$ cat src/rtl/ebi_bus_interface.sv
// rtl/ebi_bus_interface.sv - MCU external bus slave: synchronizers, address/data FSM, write strobes, control readback.
module ebi_bus_interface #(
   parameter int SYNC_STAGES = 2
) (
   input  logic        clk,
   input  logic        reset,
   input  logic [15:0] EBI_AD_in,
   input  logic        EBI_ALE,
   input  logic        EBI_WE,
   input  logic        EBI_RE,
   input  logic [2:0]  bank_select,
   input  logic        vga_frame_done,
   output logic [15:0] EBI_AD_out,
   output logic        EBI_AD_oe,
   output logic        oam_we,
   output logic        sprite_we,
   output logic        palette_we,
   output logic        tam_we,
   output logic [15:0] wr_addr,
   output logic [15:0] wr_data
);

   typedef enum logic [2:0] {IDLE, ADDR, DATA, WRITE, READ} state_t;

   // Packed pin bundle {bank, RE, WE, ALE, AD}; strobes idle high
   localparam logic [21:0] SYNC_IDLE = {3'b000, 3'b111, 16'h0000};

   logic [21:0] sync_q [SYNC_STAGES];
   logic [21:0] sync_s;
   logic [15:0] ad_s;
   logic        ale_s, we_s, re_s;
   logic [2:0]  bank_s;

   state_t      state_q, state_d;
   logic [15:0] ad_prev_q;
   logic [15:0] wr_addr_q, wr_addr_d;
   logic [15:0] wr_data_q, wr_data_d;
   logic [3:0]  strobe_q, strobe_d;
   logic        oe_q, oe_d;
   logic [15:0] out_q, out_d;
   logic        flag_q, flag_d;
   logic        flag_clr;
   logic [15:0] rdata;
   logic        ctrl_addr0;

   always_ff @(posedge clk) begin
      if (reset) begin
         for (int i = 0; i < SYNC_STAGES; i++) sync_q[i] <= SYNC_IDLE;
      end else begin
         sync_q[0] <= {bank_select, EBI_RE, EBI_WE, EBI_ALE, EBI_AD_in};
         for (int i = 1; i < SYNC_STAGES; i++) sync_q[i] <= sync_q[i-1];
      end
   end

   assign sync_s = sync_q[SYNC_STAGES-1];
   assign ad_s   = sync_s[15:0];
   assign ale_s  = sync_s[16];
   assign we_s   = sync_s[17];
   assign re_s   = sync_s[18];
   assign bank_s = sync_s[21:19];

   assign ctrl_addr0 = (bank_s == 3'd4) && (wr_addr_q == 16'h0000);

   always_comb begin
      rdata = 16'h0000;
      if (ctrl_addr0) rdata = {15'b0, flag_q};
      else if (bank_s == 3'd4 && wr_addr_q == 16'h0001) rdata = 16'hBEEF;
   end

   always_comb begin
      state_d   = state_q;
      wr_addr_d = wr_addr_q;
      wr_data_d = wr_data_q;
      strobe_d  = 4'b0000;
      flag_clr  = 1'b0;
      case (state_q)
         IDLE:  if (!ale_s) state_d = ADDR;
         ADDR: begin
            if (ale_s) begin
               state_d   = DATA;
               wr_addr_d = ad_prev_q;
            end
         end
         DATA: begin
            // WE outranks RE when both are seen in the same cycle
            if (!we_s)       state_d = WRITE;
            else if (!re_s)  state_d = READ;
            else if (!ale_s) state_d = ADDR;
         end
         WRITE: begin
            if (we_s) begin
               state_d = IDLE;
               if (!bank_s[2]) strobe_d[bank_s[1:0]] = 1'b1;
               else if (ctrl_addr0 && wr_data_q[0]) flag_clr = 1'b1;
            end else begin
               wr_data_d = ad_s;
            end
         end
         READ: begin
            if (re_s) begin
               state_d  = IDLE;
               flag_clr = ctrl_addr0;
            end
         end
         default: state_d = IDLE;
      endcase
   end

   assign oe_d   = (state_q == READ) && !re_s;
   assign out_d  = oe_d ? rdata : 16'h0000;
   assign flag_d = vga_frame_done | (flag_q & ~flag_clr);

   always_ff @(posedge clk) begin
      if (reset) begin
         state_q   <= IDLE;
         ad_prev_q <= 16'h0000;
         wr_addr_q <= 16'h0000;
         wr_data_q <= 16'h0000;
         strobe_q  <= 4'b0000;
         oe_q      <= 1'b0;
         out_q     <= 16'h0000;
         flag_q    <= 1'b0;
      end else begin
         state_q   <= state_d;
         ad_prev_q <= ad_s;
         wr_addr_q <= wr_addr_d;
         wr_data_q <= wr_data_d;
         strobe_q  <= strobe_d;
         oe_q      <= oe_d;
         out_q     <= out_d;
         flag_q    <= flag_d;
      end
   end

   assign EBI_AD_out = out_q;
   assign EBI_AD_oe  = oe_q;
   assign oam_we     = strobe_q[0];
   assign sprite_we  = strobe_q[1];
   assign palette_we = strobe_q[2];
   assign tam_we     = strobe_q[3];
   assign wr_addr    = wr_addr_q;
   assign wr_data    = wr_data_q;

endmodule

$ cat config.mk
export PLATFORM = asap7
export DESIGN_NAME = ebi_bus_interface
export DESIGN_NICKNAME = d
export VERILOG_FILES = /design/src/rtl/ebi_bus_interface.sv
export SDC_FILE = /design/constraint.sdc
export NUM_CORES = 1
export LEC_CHECK = 0
export BUFFER_PORTS_ARGS = -buffer_cell BUFx2_ASAP7_75t_R
export CAP_MARGIN = 20
export CORE_MARGIN = 1.5
export CORE_UTILIZATION = 50
export CORNER = TC
export DETAILED_ROUTE_END_ITERATION = 7
export GPL_TIMING_DRIVEN = 0
export PLACE_DENSITY = 0.77
export SLEW_MARGIN = 20
export SYNTH_ARGS = -nofsm -noshare
export SYNTH_HDL_FRONTEND = slang
export SYNTH_SLANG_ARGS = --single-unit
export TNS_END_PERCENT = 20
$ cat constraint.sdc
# times in ps, capacitances in fF
create_clock -name clk -period 240 [get_ports clk]
set_clock_uncertainty 15 [all_clocks]
set_input_delay 12 -clock clk [delete_from_list [all_inputs] [get_ports clk]]
set_output_delay 12 -clock clk [all_outputs]
set_load 5 [all_outputs]
==> results_dict.tcl, run 1 <==
set metrics [dict create \
    cp.required_ps 281 \
    synth_top_area_share_pct 56.8 \
    hold_path_end "sync_q[0][22]" \
    track_usage_pct 7.42 \
    r2r-end "wr_data[13]" \
    r2r-start "state_q[0]" \
    synth_top_area_cell "DFFHQNx1" \
    failed_checks "negative setup slack" \
    setup_viol 15 \
    critPathKind "reg2reg" \
    die_w_um 13.3 \
    critPathMaxFanout 10 \
    power_uw 1040 \
    num_vias 3689 \
    synth_flop_cell "DFFHQNx1" \
    synth.avg_cell_area_sq_um 0.136 \
    fmax_mhz 4100 \
    postLayoutCoreUtil_pct 70.1 \
    io_buffers 74 \
    slew_headroom_pct 80.4 \
    path_cells "BUFx6f, OR4x2, BUFx6f, NAND2x1, OA211x2" \
    p_leak_uw 0.0714 \
    clk_latency_ps 69 \
    grt_max_degree 17 \
    place_congestion 0.548 \
    combPwrFrac_pct 10.8 \
    synth_common_cells "DFFHQNx1, INVx1, NAND2x1" \
    synth_most_common_cell "DFFHQNx1" \
    rsz0062_at_grt "true" \
    p_switching_uw 229 \
    finalWorstSetupSlack_ps -3.62 \
    wirelength_um 1060 \
    hpwl_um 670 \
    regArea_sq_um 30.0 \
    p_int_uw 810 \
    antenna_cells 0 \
    hold_path_depth 5 \
    drt_pass1_iterations 4 \
    synthCells 389 \
    ios 78 \
    maxCapViolations 0 \
    drt_drc_violations_left 0 \
    dp_slack_ps -19.3 \
    multi_input_area_sq_um 16.5 \
    post_drt_wl_per_cell_um 1.61 \
    r2r_setup_slack_ps -4 \
    peakVddDrop_v 0.00527 \
    p_clk_share_pct 38.0 \
    arrival_ps 285 \
    crit_top_cell "BUFx6f" \
    die_area_sq_um 177 \
    num_rows 37 \
    ys_types 23 \
    post-route-period-util_pct 102 \
    fill_cells 475 \
    cts_root_buffer "BUFx2" \
    drv_slew 0 \
    reg2regPathDepth 5 \
    grt_pass1_vias 3754 \
    htree_levels 3 \
    area_growth_syn_to_layout_pct 35.9 \
    holdCritPathClass "in2reg" \
    async_flop_share_pct 0 \
    yosysWarnings 1 \
    die_h_um 13.3 \
    fin_crit_ps 244 \
    clockBufferDepth 2 \
    ys_ff_latch 103 \
    numCtsBuffers 9 \
    synth_area_sq_um 52.9 \
    status "finished with violations" \
    cp_slowest_cell "DFFHQNx1" \
    p_sw_share_pct 22.1 \
    nets 607 \
    final_cell_count_no_fill 661 \
    drive_gt1_share_pct 52.6 \
    cts.clk_slew.worst_paths_ps 48 \
    worstSetupStartpointType "flip-flop" \
    ys_seq_area_share_pct 56.8 \
    hold_start "reset" \
    grt_overflow 0 \
    viasPerCell 5.58 \
    seqPwrFrac_pct 51.2 \
    drtIter0Drc 85 \
    dp.cells 539 \
    powerDensity_nw_per_um2 14400 \
    drtAntennaViolNets 0 \
    hold_viol_final 0 \
    cts_sinks 103 \
    grt_pass1_wl_um 1700 \
    end_kind "flip-flop" \
    finalSetupTns_ps -22.6 \
    initial_core_util_pct 51.6 \
    worst_pin_slew_ps 62.7 \
    cts_tree "built" \
    crit_path_max_incr_delay_ps 62 \
    synth_area_leaders "DFFHQNx1, OA211x2, INVx1" \
    core_sq_um 102 \
]
## repair_timing
item / 4_1_cts / 5_1_grt
setup buffers: 7 / 3
setup endpoints to repair: 46 / 45
cloned: 2 / 0
gates resized for setup: 7 / 20
pin swaps: 3 / 8
hold endpoints to repair: 43 / 0
hold buffers: 94 / 0
## layout make-up
class                           instances  share of cell area, %
Inverter                               83                   5.19
Tie cell                                3                  0.183
Buffer                                 32                   3.97
Timing Repair Buffer                  180                   19.0
Multi-Input combinational cell        170                   23.0
Sequential cell                       103                   41.8
Clock buffer                           16                   3.83
Tap cell                               74                   3.00
## worst max-delay path: cells and delay by family, from the launching register on
family | cells | cell delay (ps)
AND/OR/NAND/NOR | 2 | 69
flip-flops | 1 | 62
buffers and inverters | 2 | 55
AO/OA/AOI/OAI | 1 | 27
## state kept, by name, indices dropped and copies added, names as in the netlist
register / flops
strobe_q: 4
state_q: 3
flag_q: 1
EBI_AD_oe: 1
wr_addr: 16
EBI_AD_out: 2
wr_data: 16
ad_prev_q: 16
sync_q: 44
## per-layer routing
layer	vias up	routed length, um	track usage [%]
M1	1558	-	-
M2	1894	365	13.5
M3	185	563	17.1
M4	52	80	2.11
M5	0	52	3.08
M6	0	0	0
M7	-	0	0
## layout by cell type, fill, tap and decap left out, types with 4 or more instances in the layout
cell type and instances:
BUFx2 192, DFFHQNx1 102, INVx1 79, NAND2x1 36, NOR2x1 35, OA211x2 35, AND2x2 25, BUFx3 20
BUFx6f 11, AND3x1 10, OA21x2 8, AND4x1 4, BUFx24 4
## kinds of logic after synthesis
| family | share of synthesized area, % |
|---|---|
| compound gates | 10.2 |
| simple gates | 20.8 |
| buf+inv | 12.2 |
| other cells | 0.0827 |
| flops | 56.8 |
## metrics by stage
stage          area (sq um)  hold WS [ps]
2_1_floorplan          53.0          3.05
3_3_place_gp           60.6          19.6
3_5_place_dp           60.6          19.7
4_1_cts                71.1          1.67
5_1_grt                71.9        0.0767
6_report               71.9          3.20
## power groups by stage
stage	Clock, uW	Sequential, uW	Combinational, uW
floorplan	0	554	60.6
global placement	0	555	77.9
detailed placement	0	555	78.9
CTS	396	532	107
global route	411	534	117
finish	395	532	112
## worst max-delay path by stage
stage	cells past startpoint	start	end	slack [ps]
floorplan	5	state_q[2]	wr_addr[5]	-2
global placement	5	state_q[2]	wr_data[6]	-16
detailed placement	5	state_q[2]	wr_data[4]	-19
CTS	5	state_q[0]	strobe_q[0]	-3
global route	5	state_q[0]	wr_data[13]	-9
finish	5	state_q[0]	wr_data[13]	-4
No activity file was read; power rests on OpenSTA's default activity.
==> inputs of run 2 (changes only) <==
Settings changed: GPL_TIMING_DRIVEN 0 to not set.
==> run 2 against run 1 <==
Compared with the run above:
- the run still ends with negative setup slack unresolved
- core utilization down 3.0 points
- critical path type unchanged
- non-clock buffer count down 20
- count of clock-buffer cells in the layout unchanged
- largest power group unchanged
- flip-flop and latch count unchanged
- via count down 4.3%
==> results_dict.tcl, run 2 (same netlist as run 1, synthesis figures left out) <==
set metrics [dict create \
    cts_sinks 103 \
    cts_setup_buffers 0 \
    post-route-period-util_pct 101 \
    post_drt_wl_per_cell_um 1.47 \
    drtAntennaViolNets 0 \
    io_buffers 74 \
    drt_pass1_iterations 4 \
    drt_drc_violations_left 0 \
    cts_root_buffer "BUFx2" \
    largest_reg_flops 44 \
    track_usage_pct 6.74 \
    numCtsBuffers 9 \
    hold_slack_ps 3.75 \
    powerDensity_nw_per_um2 13500 \
    antenna_cells 0 \
    worst_pin_slew_ps 162 \
    arrival_ps 282 \
    grt_max_degree 41 \
    peakVddDrop_v 0.00603 \
    grt_overflow 0 \
    grt_pass1_vias 3520 \
    maxCapViolations 0 \
    fmax_mhz 4130 \
    regMostFlops "sync_q" \
    setup_viol 5 \
    area_growth_syn_to_layout_pct 30.1 \
    worstSetupStartpointType "flip-flop" \
    critPathKind "reg2reg" \
    clk_latency_ps 69 \
    holdCritPathClass "in2reg" \
    layout_commonest_cell "BUFx2" \
    hpwl_um 619 \
    initial_core_util_pct 51.6 \
    num_rows 37 \
    drtIter0Drc 141 \
    drive_gt1_share_pct 50.4 \
    viasPerCell 5.51 \
    clockBufferDepth 2 \
    rsz0062_at_grt "true" \
    die_area_sq_um 177 \
    htree_levels 3 \
    status "finished with violations" \
    nets 587 \
    num_vias 3529 \
    wirelength_um 942 \
    critPathMaxFanout 20 \
    ios 78 \
    cts_tree "built" \
    slew_headroom_pct 49.2 \
    die_w_um 13.3 \
    finalSetupTns_ps -7.25 \
    cts.clk_slew.worst_paths_ps 46 \
    fin_crit_ps 242 \
    die_h_um 13.3 \
    drv_slew 0 \
    finalWorstSetupSlack_ps -1.96 \
    postLayoutCoreUtil_pct 67.2 \
    core_sq_um 102 \
    hold_viol_final 0 \
    place_congestion 0.537 \
    failed_checks "negative setup slack" \
    cp.required_ps 280 \
    p_leak_uw 0.0652 \
    layout_common_cells "BUFx2, DFFHQNx1, INVx1" \
    grt_pass1_wl_um 1570 \
    end_kind "flip-flop" \
]
[run 2: changes by cell type in the layout (fill, tap and decap cells not counted), sizes merged]
cell,delta
BUF,-20
[run 2: timing repair]
action,4_1_cts,5_1_grt
resized for setup,0,1
hold buffers,93,1
hold endpoints to repair,69,1
endpoints found under the setup margin,0,25
[run 2: layout make-up]
cell class / count / area [sq um]
Inverter: 83 / 3.72
Multi-Input combinational cell: 170 / 16.4
Tie cell: 3 / 0.131
Timing Repair Buffer: 192 / 14.5
Sequential cell: 103 / 30.0
Fill cell: 494 / 33.7
Clock buffer: 16 / 1.88
Tap cell: 74 / 2.16
[run 2: worst max-delay path, stage by stage, from the launching register on]
cell      delay [ps]
DFFHQNx1          70
INVx2             15
OR4x2             48
BUFx6f            28
NAND2x1           16
OA211x2           27
[run 2: where the power goes]
| group | switching, uW | total, uW | internal, uW | leakage [uW] |
|---|---|---|---|---|
| clock | 157 | 294 | 137 | 0.00235 |
| sequential | 11.1 | 532 | 521 | 0.0229 |
| combinational | 48.5 | 107 | 58.0 | 0.0400 |
| total | 217 | 933 | 715 | 0.0652 |
[run 2: final timing paths]
check	from	endpoint	slack (ps)	cells after the start
min reg2reg	sync_q[0][16]	sync_q[0][38]	25	1
min	reset	sync_q[0][22]	4	4
max	state_q[2]	wr_data[10]	-2	5
max reg2reg	state_q[2]	wr_data[10]	-2	5
[run 2: routing by layer]
layer	wire, um	GRT usage, %	up-vias
M3	461	13.7	171
M4	72	2.31	57
M6	0	0	0
M1	-	-	1518
M5	46	3.21	0
M2	361	13.8	1783
M7	0	0	-
[run 2: metrics by stage]
| stage | setup WS (ps) | total power, uW | instances | instance area, sq um |
|---|---|---|---|---|
| after floorplan | -1.94 | 615 | 391 | 53.0 |
| after global placement | 13.5 | 634 | 531 | 60.1 |
| after detailed placement | 10.6 | 635 | 531 | 60.1 |
| after CTS | 5.04 | 934 | 640 | 68.8 |
| after global routing | -5.46 | 955 | 641 | 68.8 |
| final | -1.96 | 933 | 641 | 68.8 |
==> inputs of run 3 (changes only) <==
Settings changed: CELL_PAD_IN_SITES_DETAIL_PLACEMENT set to 0, CELL_PAD_IN_SITES_GLOBAL_PLACEMENT set to 1, CORE_UTILIZATION 50 to 39, PLACE_DENSITY 0.77 to not set, PLACE_DENSITY_LB_ADDON set to 0.1.
==> run 3 against run 2 <==
Compared with the run above:
- the flow now finishes without violations
- global-route usage down 1.3 points
- setup slack better by 6.5 ps
- routed wire length down 4.1%
- register-to-register slack better by 7 ps
- largest power group unchanged
- core utilization down 15 points
- total power down 1.7%
- sequential power about the same
- critical endpoint is now wr_addr[14]
- flip-flop and latch count unchanged
- maximum frequency up 2.8%
- worst hold slack worse by 1.0 ps
==> results_dict.tcl, run 3 (same netlist as run 1, synthesis figures left out) <==
set metrics [dict create \
    cp.required_ps 278 \
    wl_m3_um 424 \
    die_w_um 14.6 \
    drtIter0Drc 57 \
    die_area_sq_um 215 \
    antenna_cells 0 \
    crit_path_end "wr_addr[14]" \
    largest_reg_flops 44 \
    post-route-period-util_pct 98.1 \
    startpoint "state_q[0]" \
    r2r-start "state_q[0]" \
    rsz0062_at_grt "false" \
    ios 78 \
    r2r-end "wr_addr[14]" \
    powerDensity_nw_per_um2 13300 \
    cp_slowest_cell "DFFHQNx2" \
    holdCritPathClass "in2reg" \
    hold_viol_final 0 \
    numCtsBuffers 9 \
    drt-m2-wl_um 356 \
    place_congestion 0.518 \
    finalWorstSetupSlack_ps 4.57 \
    hold_slack_ps 2.75 \
    track_usage_pct 5.43 \
    grt_overflow 0 \
    fin_crit_ps 235 \
    area_growth_syn_to_layout_pct 30.2 \
    p_leak_uw 0.0649 \
    use_m4_pct 2.15 \
    final_area_sq_um 68.9 \
    critPathMaxFanout 12 \
    slew_headroom_pct 73.9 \
    drt_drc_violations_left 0 \
    status "completed" \
    drt_pass1_iterations 3 \
    maxCapViolations 0 \
    crit_path_max_incr_delay_ps 79 \
    postPlaceCellArea_sq_um 60.2 \
    layout_commonest_cell "BUFx2" \
    num_vias 3422 \
    peakVddDrop_v 0.00454 \
    setup_viol 0 \
    worst_pin_slew_ps 83.5 \
    reg2regPathDepth 4 \
    busiest_layer "M3" \
    path_cells "OR4x2, BUFx3, NAND2x1, OA211x2" \
    power_uw 917 \
    viasPerCell 5.28 \
    m3_usage_pct 11.0 \
    clockBufferDepth 2 \
    r2r_setup_slack_ps 5 \
    regMostFlops "sync_q" \
    cts.clk_slew.worst_paths_ps 29 \
    nets 584 \
    cts_sinks 103 \
    htree_levels 3 \
    drv_slew 0 \
    dp_slack_ps 2.37 \
    worstSetupStartpointType "flip-flop" \
    layout_common_cells "BUFx2, DFFHQNx1, INVx1" \
    end_kind "flip-flop" \
    grt_use_m2_pct 10.5 \
    cts_tree "built" \
    grt_max_degree 58 \
    arrival_ps 273 \
    wirelength_um 903 \
    initial_core_util_pct 40.2 \
    grt_pass1_wl_um 1480 \
    drive_gt1_share_pct 50.4 \
    grt_pass1_vias 3441 \
    num_rows 42 \
    post_drt_wl_per_cell_um 1.39 \
    fmax_mhz 4250 \
    clk_latency_ps 66 \
    hpwl_um 596 \
    io_buffers 74 \
    route.m4.wl_um 64 \
    critPathKind "reg2reg" \
    cts_root_buffer "BUFx4" \
    die_h_um 14.6 \
    core_sq_um 132 \
    drtAntennaViolNets 0 \
]
run 3: cell count changes in the layout (fill, tap and decap cells not counted), sizes merged:
cell  previous run  this run
BUF            208       204
INV             83        84
run 3: stage by stage:
step / cells / util [%] / setup TNS [ps]
2_1_floorplan: 391 / - / -37.1
3_3_place_gp: 538 / 45.8 / 0
3_5_place_dp: 538 / 45.8 / 0
4_1_cts: 646 / 52.2 / 0
5_1_grt: 648 / 52.3 / 0
6_report: 648 / 52.3 / 0
run 3: worst min path at each step:
stage                    end  cells past startpoint     startpoint  slack, ps
3_5_place_dp    sync_q[0][7]                      2   EBI_AD_in[7]         20
6_report           EBI_AD_oe                      5          reset          3
4_1_cts            EBI_AD_oe                      5          reset        0.6
2_1_floorplan   sync_q[0][0]                      1   EBI_AD_in[0]          3
3_3_place_gp   sync_q[0][12]                      2  EBI_AD_in[12]         20
5_1_grt            EBI_AD_oe                      5          reset          1
run 3: timing repair:
action / in CTS / in global routing
setup buffers: 0 / 2
endpoints found under the setup margin: 0 / 29
gates resized for setup: 0 / 2
endpoints found under the hold margin: 67 / 0
hold buffers: 92 / 0
run 3: power breakdown:
group | switching, uW | leakage (uW) | internal, uW
logic | 47.5 | 0.0399 | 57.9
registers | 11.0 | 0.0230 | 522
clock network | 159 | 0.00205 | 119
run 3: critical path: cells and delay by family, from the launching register on:
family,cells,cell delay [ps]
flip-flops,1,79
AO/OA/AOI/OAI,1,28
AND/OR/NAND/NOR,2,67
buffers and inverters,1,32
run 3: final cells by class:
class / instances / area, sq um
sequential: 103 / 30.1
inverter: 83 / 3.70
tie: 3 / 0.131
tap: 84 / 2.45
multi-input combinational: 170 / 16.4
clock inverter: 1 / 0.102
fill: 683 / 62.8
clock buffer: 15 / 1.62
timing repair buffer: 189 / 14.4
run 3: metal layers:
layer,up-vias,share of wire (%)
M7,-,0
M1,1512,-
M2,1729,39
M5,0,6.4
M6,0,0
M3,130,47
M4,51,7.1
